### config.mk
export PLATFORM = ihp-sg13g2
export DESIGN_NAME = fifo_access_scheduler
export DESIGN_NICKNAME = d
export VERILOG_FILES = /design/src/rtl/fifo_access_scheduler.sv
export SDC_FILE = /design/constraint.sdc
export NUM_CORES = 1
export LEC_CHECK = 0
export BUFFER_PORTS_ARGS = -buffer_cell sg13g2_buf_4
export CORE_UTILIZATION = 33
export CTS_CLUSTER_SIZE = 6
export DETAILED_ROUTE_END_ITERATION = 7
export GPL_TIMING_DRIVEN = 0
export PLACE_DENSITY_LB_ADDON = 0.05
export SETUP_SLACK_MARGIN = 0.05
export SYNTH_ARGS = -nofsm -noshare
export SYNTH_HDL_FRONTEND = slang
export SYNTH_SLANG_ARGS = --single-unit
### constraint.sdc
create_clock -name clk -period 4.3 [get_ports clk]
set_input_delay 1.29 -clock clk [delete_from_list [all_inputs] [get_ports clk]]
set_output_delay 1.29 -clock clk [all_outputs]
set_load 0.03 [all_outputs]
### src/rtl/fifo_access_scheduler.sv
// -----------------------------------------------------------------------------
// fifo_access_scheduler
//
// Sequences every access to a single FIFO instance whose write and read must
// never be issued in the same cycle. N_REQ producers compete round-robin for
// the write side; a single consumer owns the read side. When both sides are
// eligible they strictly alternate. The scheduler tracks occupancy itself so
// the FIFO is never overrun or underrun. The FIFO flags are only watched to
// raise a sticky error if they ever disagree with an issued operation.
//
// Ports:
//   clk, rstN        clock, asynchronous active-low reset (shared with FIFO)
//   wr_req/wr_data   per-producer write request (held until granted) + data
//   wr_gnt           one-hot combinational write grant
//   rd_req/rd_gnt    consumer read request / combinational read grant
//   rd_data/rd_valid read data (FIFO pass-through) and its one-cycle strobe
//   fifo_wr_en, fifo_data_in, fifo_rd_en   registered FIFO controls
//   fifo_data_out, fifo_full, fifo_empty   FIFO outputs
//   level            scheduler occupancy count
//   err              sticky protocol-error flag
// -----------------------------------------------------------------------------
module fifo_access_scheduler #(
    parameter int N_REQ      = 4,
    parameter int FIFO_WIDTH = 8,
    parameter int FIFO_DEPTH = 32,
    parameter int CNT_W      = 6
) (
    input  logic                        clk,
    input  logic                        rstN,
    input  logic [N_REQ-1:0]            wr_req,
    input  logic [N_REQ*FIFO_WIDTH-1:0] wr_data,
    output logic [N_REQ-1:0]            wr_gnt,
    input  logic                        rd_req,
    output logic                        rd_gnt,
    output logic [FIFO_WIDTH-1:0]       rd_data,
    output logic                        rd_valid,
    output logic                        fifo_wr_en,
    output logic [FIFO_WIDTH-1:0]       fifo_data_in,
    output logic                        fifo_rd_en,
    input  logic [FIFO_WIDTH-1:0]       fifo_data_out,
    input  logic                        fifo_full,
    input  logic                        fifo_empty,
    output logic [CNT_W-1:0]            level,
    output logic                        err
);

    localparam int IDX_W = (N_REQ > 1) ? $clog2(N_REQ) : 1;

    localparam logic [CNT_W-1:0] DEPTH_C    = CNT_W'(FIFO_DEPTH);
    localparam logic [CNT_W-1:0] CNT_ZERO_C = {CNT_W{1'b0}};
    localparam logic [CNT_W-1:0] CNT_ONE_C  = CNT_W'(1);
    localparam logic [IDX_W-1:0] LAST_IDX_C = IDX_W'(N_REQ - 1);
    localparam logic [N_REQ-1:0] GNT_ONE_C  = N_REQ'(1);

    // Contention turn: which side wins when both are eligible.
    localparam logic [0:0] TURN_WR = 1'b0;
    localparam logic [0:0] TURN_RD = 1'b1;

    // Registered state
    logic [0:0]            turn_r;
    logic [IDX_W-1:0]      rr_ptr_r;
    logic [CNT_W-1:0]      level_r;
    logic                  fifo_wr_en_r;
    logic                  fifo_rd_en_r;
    logic [FIFO_WIDTH-1:0] fifo_data_in_r;
    logic                  rd_valid_r;
    logic                  err_r;

    // Combinational decisions
    logic                  wr_cand_s;
    logic                  rd_cand_s;
    logic                  wr_found_s;
    logic [IDX_W-1:0]      wr_idx_s;
    logic [FIFO_WIDTH-1:0] wr_sel_data_s;
    logic                  wr_win_s;
    logic                  rd_win_s;
    logic [N_REQ-1:0]      wr_gnt_s;
    logic                  rd_gnt_s;

    assign wr_cand_s = (|wr_req) && (level_r < DEPTH_C);
    assign rd_cand_s = rd_req && (level_r != CNT_ZERO_C);

    // Round-robin search starting one past the last granted requester.
    always_comb begin
        int cand_v;
        wr_found_s = 1'b0;
        wr_idx_s   = {IDX_W{1'b0}};
        for (int k = 1; k <= N_REQ; k++) begin
            cand_v = (int'(rr_ptr_r) + k) % N_REQ;
            if (!wr_found_s && wr_req[IDX_W'(cand_v)]) begin
                wr_found_s = 1'b1;
                wr_idx_s   = IDX_W'(cand_v);
            end else begin
                wr_found_s = wr_found_s;
            end
        end
    end

    // Data slice of the selected requester.
    always_comb begin
        wr_sel_data_s = {FIFO_WIDTH{1'b0}};
        for (int i = 0; i < N_REQ; i++) begin
            if (wr_idx_s == IDX_W'(i)) begin
                wr_sel_data_s = wr_data[i*FIFO_WIDTH +: FIFO_WIDTH];
            end else begin
                wr_sel_data_s = wr_sel_data_s;
            end
        end
    end

    // Write/read choice: a lone candidate wins, contention follows turn_r.
    always_comb begin
        wr_win_s = 1'b0;
        rd_win_s = 1'b0;
        if (wr_cand_s && rd_cand_s) begin
            case (turn_r)
                TURN_WR: wr_win_s = 1'b1;
                TURN_RD: rd_win_s = 1'b1;
                default: wr_win_s = 1'b1;
            endcase
        end else if (wr_cand_s) begin
            wr_win_s = wr_found_s;
        end else if (rd_cand_s) begin
            rd_win_s = 1'b1;
        end else begin
            wr_win_s = 1'b0;
            rd_win_s = 1'b0;
        end
    end

    // Grant outputs, held low while reset is asserted.
    always_comb begin
        wr_gnt_s = {N_REQ{1'b0}};
        rd_gnt_s = 1'b0;
        if (rstN && wr_win_s) begin
            wr_gnt_s = GNT_ONE_C << wr_idx_s;
        end else if (rstN && rd_win_s) begin
            rd_gnt_s = 1'b1;
        end else begin
            wr_gnt_s = {N_REQ{1'b0}};
            rd_gnt_s = 1'b0;
        end
    end

    // Issue registers, occupancy count, turn and round-robin pointer.
    always_ff @(posedge clk or negedge rstN) begin
        if (!rstN) begin
            turn_r         <= TURN_WR;
            rr_ptr_r       <= LAST_IDX_C;
            level_r        <= CNT_ZERO_C;
            fifo_wr_en_r   <= 1'b0;
            fifo_rd_en_r   <= 1'b0;
            fifo_data_in_r <= {FIFO_WIDTH{1'b0}};
        end else if (wr_win_s) begin
            turn_r         <= TURN_RD;
            rr_ptr_r       <= wr_idx_s;
            level_r        <= level_r + CNT_ONE_C;
            fifo_wr_en_r   <= 1'b1;
            fifo_rd_en_r   <= 1'b0;
            fifo_data_in_r <= wr_sel_data_s;
        end else if (rd_win_s) begin
            turn_r         <= TURN_WR;
            level_r        <= level_r - CNT_ONE_C;
            fifo_wr_en_r   <= 1'b0;
            fifo_rd_en_r   <= 1'b1;
        end else begin
            fifo_wr_en_r   <= 1'b0;
            fifo_rd_en_r   <= 1'b0;
        end
    end

    // Read-return strobe and sticky error (flags contradicting an issued op).
    always_ff @(posedge clk or negedge rstN) begin
        if (!rstN) begin
            rd_valid_r <= 1'b0;
            err_r      <= 1'b0;
        end else begin
            rd_valid_r <= fifo_rd_en_r;
            err_r      <= err_r | (fifo_wr_en_r & fifo_full) | (fifo_rd_en_r & fifo_empty);
        end
    end

    assign wr_gnt       = wr_gnt_s;
    assign rd_gnt       = rd_gnt_s;
    assign rd_data      = fifo_data_out;
    assign rd_valid     = rd_valid_r;
    assign fifo_wr_en   = fifo_wr_en_r;
    assign fifo_rd_en   = fifo_rd_en_r;
    assign fifo_data_in = fifo_data_in_r;
    assign level        = level_r;
    assign err          = err_r;

endmodule

==> results of run 1 <==
## worst paths after layout
check,startpoint,end,cells past startpoint
worst max register to register,level[0],fifo_data_in[1],7
worst max-delay path,wr_req[3],wr_gnt[0],9
worst min-delay path,fifo_rd_en,rd_valid,0
max in group asynchronous,rstN,err,4
min in group asynchronous,rstN,fifo_data_in[5],2
worst min register to register,fifo_rd_en,rd_valid,0
## state kept, by name (all words and copies together), names as in the netlist
signal,count
fifo_rd_en,1
level,6
err,1
fifo_data_in,8
fifo_wr_en,1
turn_r,1
rd_valid,1
rr_ptr_r,2
## power groups by stage
stage,clock (mW),sequential (mW),combinational (mW)
2_1_floorplan,0,0.508,0.274
3_3_place_gp,0,0.448,0.506
3_5_place_dp,0,0.454,0.513
4_1_cts,0.0951,0.451,0.515
5_1_grt,0.102,0.459,0.539
6_report,0.0920,0.450,0.508
## kinds of logic after synthesis
family,after synthesis,share of synthesized area [%]
flip-flops,21,46.0
AO/OA/AOI/OAI,14,6.40
multiplexers,18,22.5
AND/OR/NAND/NOR,33,14.5
XOR/XNOR,5,3.24
buffers and inverters,17,7.38
## metal layers
| metal | vias to the layer above | GRT usage [%] | wire length [um] |
|---|---|---|---|
| Metal5 | - | 0 | 0 |
| Metal1 | 582 | - | - |
| Metal3 | 18 | 8.90 | 2520 |
| Metal4 | 0 | 0 | 76 |
| Metal2 | 486 | 15.1 | 3150 |
## Yosys cell counts (all sizes together)
master,instances
nor2b,1
or2,2
o21ai,3
xor2,1
mux2,10
and4,3
nor3,2
nor4,4
inv,4
nand2b,3
nand2,4
a21oi,7
buf,13
mux4,8
a22oi,3
and3,2
xnor2,4
and2,2
dfrbpq,21
a221oi,1
nor2,8
nand3,2
## worst max-delay path, stage by stage
cell and delay [ns]:
buf_4 0.08, nor4_1 0.06, nor2_1 0.15, nand2b_2 0.15, inv_4 0.08, buf_16 0.08
buf_1 0.20, and4_1 0.21, buf_4 0.11
## stage by stage
stage,std cells,power [mW]
finish,193,1.05
global route,193,1.10
CTS,193,1.06
detailed placement,185,0.967
global placement,179,0.953
floorplan,108,0.782
## layout make-up
type | instances | area share [%]
clock inverter | 3 | 0.480
multi-input combinational | 70 | 30.7
buffer | 13 | 4.06
sequential | 21 | 30.3
clock buffer | 5 | 2.13
timing repair buffer | 77 | 31.6
inverter | 4 | 0.800
## placed cells by master (no fill, tap or decap)
master,Yosys,layout
inv_1,3,6
nor4_1,3,3
and4_1,3,3
nor2b_1,1,1
buf_16,1,1
nor4_2,1,1
nor3_1,2,2
mux4_1,8,8
nand2b_1,2,2
nand2b_2,1,1
or2_1,2,2
xnor2_1,4,4
inv_4,1,1
buf_2,3,3
nand3_1,2,2
nor2_1,8,8
a221oi_1,1,1
and3_1,2,2
a21oi_2,1,1
nand2_1,4,4
buf_1,9,15
xor2_1,1,1
o21ai_1,3,3
buf_4,0,76
mux2_2,9,9
a22oi_1,3,3
and2_1,2,2
dfrbpq_1,21,21
mux2_1,1,1
a21oi_1,6,6
==> impl_metrics.toml, run 1 <==
[cells_and_area]
area_delta_synth_final_pct = 52.0
nFillCells = 371
utilization_pct = 52.5
register_area_um2 = 1030
antenna_cells = 0
drive_above_1_share_pct = 48.2
nets = 241
multi_input_area_um2 = 1040
design_area_um2 = 3400

[detailed_routing]
wl_per_cell_um = 29.8
drt-initial-drc-count = 62
wirelength_um = 5750
vias = 1086
drc = 0
drtAntennaViolNets = 0
vias_per_cell = 5.63
drtPass1Iterations = 4

[power]
switching_share_pct = 30.8
seqPwrFrac_pct = 42.8
p_switching_uw = 324
pwr-share-comb_pct = 48.4
p_leak_nw = 221
vdd_drop_max_uv = 1220
pwr-share-clk_pct = 8.8
power_density_nw_per_um2 = 309
power.internal_uw = 726

[sta]
setup_ws_ns = 0.593
setup_viol = 0
whs_ns = 0.232
rsz0062_at_grt = "false"
timing.final.crit_share_pct = 86.2
worst_slew_pin_slew_ns = 0.235
fin_tns_setup_ns = 0
drv_slew = 0
hold_viol_final = 0
fin_worst_skew_ns = 0.00862
relSlewSlack_pct = 90.6
final.min_clock_period_ns = 3.71
drv_fanout = 0
max_freq_mhz = 270

[logic_synthesis]
ys_warn_count = 1
yosysSeqAreaShare_pct = 46.0
synth_cells = 108
syn-num-nets = 157
netlist_area_um2 = 2240
synth.distinct_cells = 29
synth_seq_cells = 21
synth.largest_area_cell = "dfrbpq_1"
synth_top_area_share_pct = 46.0
yosys-top-cells-area = "dfrbpq_1 46%, mux4_1 14%, mux2_2 8.0%"
postSynthAreaPerCell_um2 = 20.7

[place]
placed_area_um2 = 3310
numPortBuffers = 71
routabilityCongestion = 0.540
pre_cts_ws_ns = 0.565
dp_hpwl_um = 4950

[floorplan]
rows = 21
dieArea_um2 = 13800
core_area_um2 = 6480
die_h_um = 117
die_w_um = 117
io_pins = 80
start_util_pct = 34.5
nWellTaps = 0

[outcome]
outcome = "completed"

[setup_path]
cp-end-kind = "primary output"
worstPathArrival_ns = 2.42
worst_setup_path_start_kind = "primary input"
reg2reg_slack_ns = 2.80
critPathMaxFanout = 8
cp.required_ns = 3.01
setup.worst_path.class = "in2out"

[clock_tree]
postCtsSetupBuffers = 0
cts_tree = "built"
clkLatencyLatePin_ns = 0.19
clkSlewWorstSetupHoldPaths_ns = 0.04
post_cts_resized = 0
cts_buffers = 5
cts_sinks = 21
clockRootBuffer = "buf_4"
hold_buffers = 0
htreeDepth = 2
cts_buffer_depth = 2

[grt]
gr-total-overflow = 0
gr-usage-all-layers_pct = 5.81
grt_start_max_net_pins = 9
grt_antenna_before_repair = 0
grt_pass1_vias = 1190
grt_pass1_wl_um = 8530

[hold_path]
hold_class = "reg2reg"

[flow_run]
maxCapViolCount = 0
Power figures use the tool's default switching activity.
==> run 2, diff against run 1 <==
- ABC_AREA: default -> 1
- SKIP_LAST_GASP: default -> 1
==> run 2 against run 1 <==
Routed wire length up 19%; setup slack worse by 0.20 ns; combinational power up 75%; first-iteration DRC count down 48%; critical path type unchanged; highest routed layer unchanged.
==> impl_metrics.toml, run 2 <==
[outcome]
outcome = "completed"

[clock_tree]
cts_sinks = 21
post_cts_resized = 0
clkLatencyLatePin_ns = 0.19
clockRootBuffer = "buf_4"
cts_buffers = 5
postCtsSetupBuffers = 0
clkSlewWorstSetupHoldPaths_ns = 0.04
cts_buffer_depth = 2
hold_buffers = 0
htreeDepth = 2
cts_tree = "built"

[grt]
gr-total-overflow = 0
grt_start_max_net_pins = 9
grt_pass1_vias = 1734
grt_pass1_wl_um = 11100
grt_antenna_before_repair = 0
gr-usage-all-layers_pct = 6.34

[sta]
worst_slew_pin_slew_ns = 0.241
fin_tns_setup_ns = 0
max_freq_mhz = 256
rsz0062_at_grt = "false"
final.min_clock_period_ns = 3.90
drv_slew = 0
relSlewSlack_pct = 90.4
fin_worst_skew_ns = 0.00574
setup_viol = 0
drv_fanout = 0
hold_viol_final = 0
timing.final.crit_share_pct = 90.7
whs_ns = 0.228

[detailed_routing]
drtPass1Iterations = 3
wl_per_cell_um = 22.8
wirelength_um = 6850
drc = 0
drt-initial-drc-count = 32
vias = 1533
vias_per_cell = 5.11
drtAntennaViolNets = 0

[setup_path]
worst_setup_path_start_kind = "primary input"
cp_common_cell = "nand2_1"
path_cells = "buf_4 > inv_1 > o21ai_1 > nor2_1 > o21ai_1 > nor2_1 > nand2_1 > nand2_1 > nor2_2 > buf_8 > buf_1 > nand2_1 > nor3_1 > buf_4"
cp-end-kind = "primary output"
timing.rr.start = "rr_ptr_r[0]"
slowest_delay_ns = 0.18
critPathMaxFanout = 8
worstPathArrival_ns = 2.61
reg2reg_slack_ns = 2.49
timing.rr.end = "fifo_data_in[7]"
crit_slowest_cell = "buf_1"
setup.worst_path.class = "in2out"
ff2ff_path_depth = 16
cp.required_ns = 3.01

[cells_and_area]
multi_input_area_um2 = 1420
drive_above_1_share_pct = 31.7
register_area_um2 = 1030
final_common_cell = "buf_4"
nets = 348
antenna_cells = 0
final_cell_mix = "76 x buf_4, 47 x nand2_1, 32 x nor2_1"
largest_reg_flops = 8
nFillCells = 497
area_delta_synth_final_pct = 44.0

[hold_path]
min_from = "fifo_rd_en"
worstHoldEndpoint = "rd_valid"
hold_depth = 0
hold_class = "reg2reg"

[floorplan]
nWellTaps = 0
die_h_um = 125
core_area_um2 = 7800
die_w_um = 125
rows = 23
dieArea_um2 = 15700
io_pins = 80
start_util_pct = 34.5

[place]
numPortBuffers = 71
routabilityCongestion = 0.565
dp_hpwl_um = 5750

[logic_synthesis]
netlist_area_um2 = 2690
synth_top_area_share_pct = 38.2
ys_warn_count = 1
syn-num-nets = 261
yosysSeqAreaShare_pct = 38.2
post-synth-top-count-cell = "nand2_1"
synth_common_cells = "47 x nand2_1, 32 x nor2_1, 21 x dfrbpq_1"
yosys-top-cells-area = "dfrbpq_1 38%, nand2_1 13%, nor2_1 8.6%"
synth_cells = 212
postSynthAreaPerCell_um2 = 12.7
synthFlopType = "dfrbpq_1"
synth.distinct_cells = 24
synth_seq_cells = 21
synth.largest_area_cell = "dfrbpq_1"

[power]
p_leak_nw = 268
power.internal_uw = 834
vdd_drop_max_uv = 8890
pwr-share-clk_pct = 6.5
power_density_nw_per_um2 = 369
seqPwrFrac_pct = 31.3
switching_share_pct = 41.7
p_switching_uw = 595
pwr-share-comb_pct = 62.3
fin_total_pwr_mw = 1.43

[flow_run]
maxCapViolCount = 0
==> run 2: cell count changes after synthesis, moves of 8 or more <==
cell	change
a21oi_1	+12
nand3_1	+16
mux2_2	-9
inv_1	+8
nor2b_1	+10
nand2_1	+43
mux4_1	-8
nor2_1	+24
==> run 2: cell type report <==
type | count | area share (%)
sequential | 21 | 26.5
inverter | 14 | 2.11
clock buffer | 5 | 1.87
buffer | 13 | 4.26
clock inverter | 3 | 0.421
multi-input combinational | 164 | 36.5
timing repair buffer | 80 | 28.3
==> run 2: how the worst max path moves through the flow <==
stage / start / endpoint / slack (ns) / depth (start not counted)
after floorplan: wr_req[0] / wr_gnt[2] / 0.73 / 10
after global placement: wr_req[3] / wr_gnt[1] / 0.61 / 7
after detailed placement: wr_req[2] / wr_gnt[0] / 0.40 / 14
after CTS: wr_req[2] / wr_gnt[0] / 0.39 / 14
after global routing: wr_req[2] / wr_gnt[0] / 0.21 / 14
final: wr_req[2] / wr_gnt[0] / 0.40 / 14
==> run 2: stage by stage <==
stage	cells	area (um2)	util, %	worst slack, ns
2_1_floorplan	212	2690	-	0.729
3_3_place_gp	283	3720	47.7	0.614
3_5_place_dp	292	3790	48.5	0.400
4_1_cts	300	3880	49.7	0.386
5_1_grt	300	3880	49.7	0.214
6_report	300	3880	49.7	0.398
==> run 2: power by group through the flow <==
stage	clock (mW)	combinational (mW)	sequential, mW
finish	0.0926	0.890	0.447
global placement	0	0.879	0.452
detailed placement	0	0.901	0.451
floorplan	0	0.556	0.510
global route	0.104	1.00	0.457
CTS	0.0959	0.903	0.449
==> run 2: cells by family after synthesis <==
group,share of synthesized area (%)
buffers and inverters,9.16
AOI/OAI and AO/OA,9.84
DFF,38.2
xor gates and xnor gates,2.70
and+or+nand+nor,40.1
==> run 2: layer usage <==
layer	track usage [%]	wire (um)	up-vias
Metal1	-	-	869
Metal2	14.4	3470	659
Metal3	11.3	3340	5
Metal4	0	38	0
Metal5	0	0	-
==> run 2: critical path, delay by kind of cell <==
kind / cells / cell delay, ns
buf+inv: 5 / 0.52
simple gates: 7 / 0.62
compound gates: 2 / 0.20
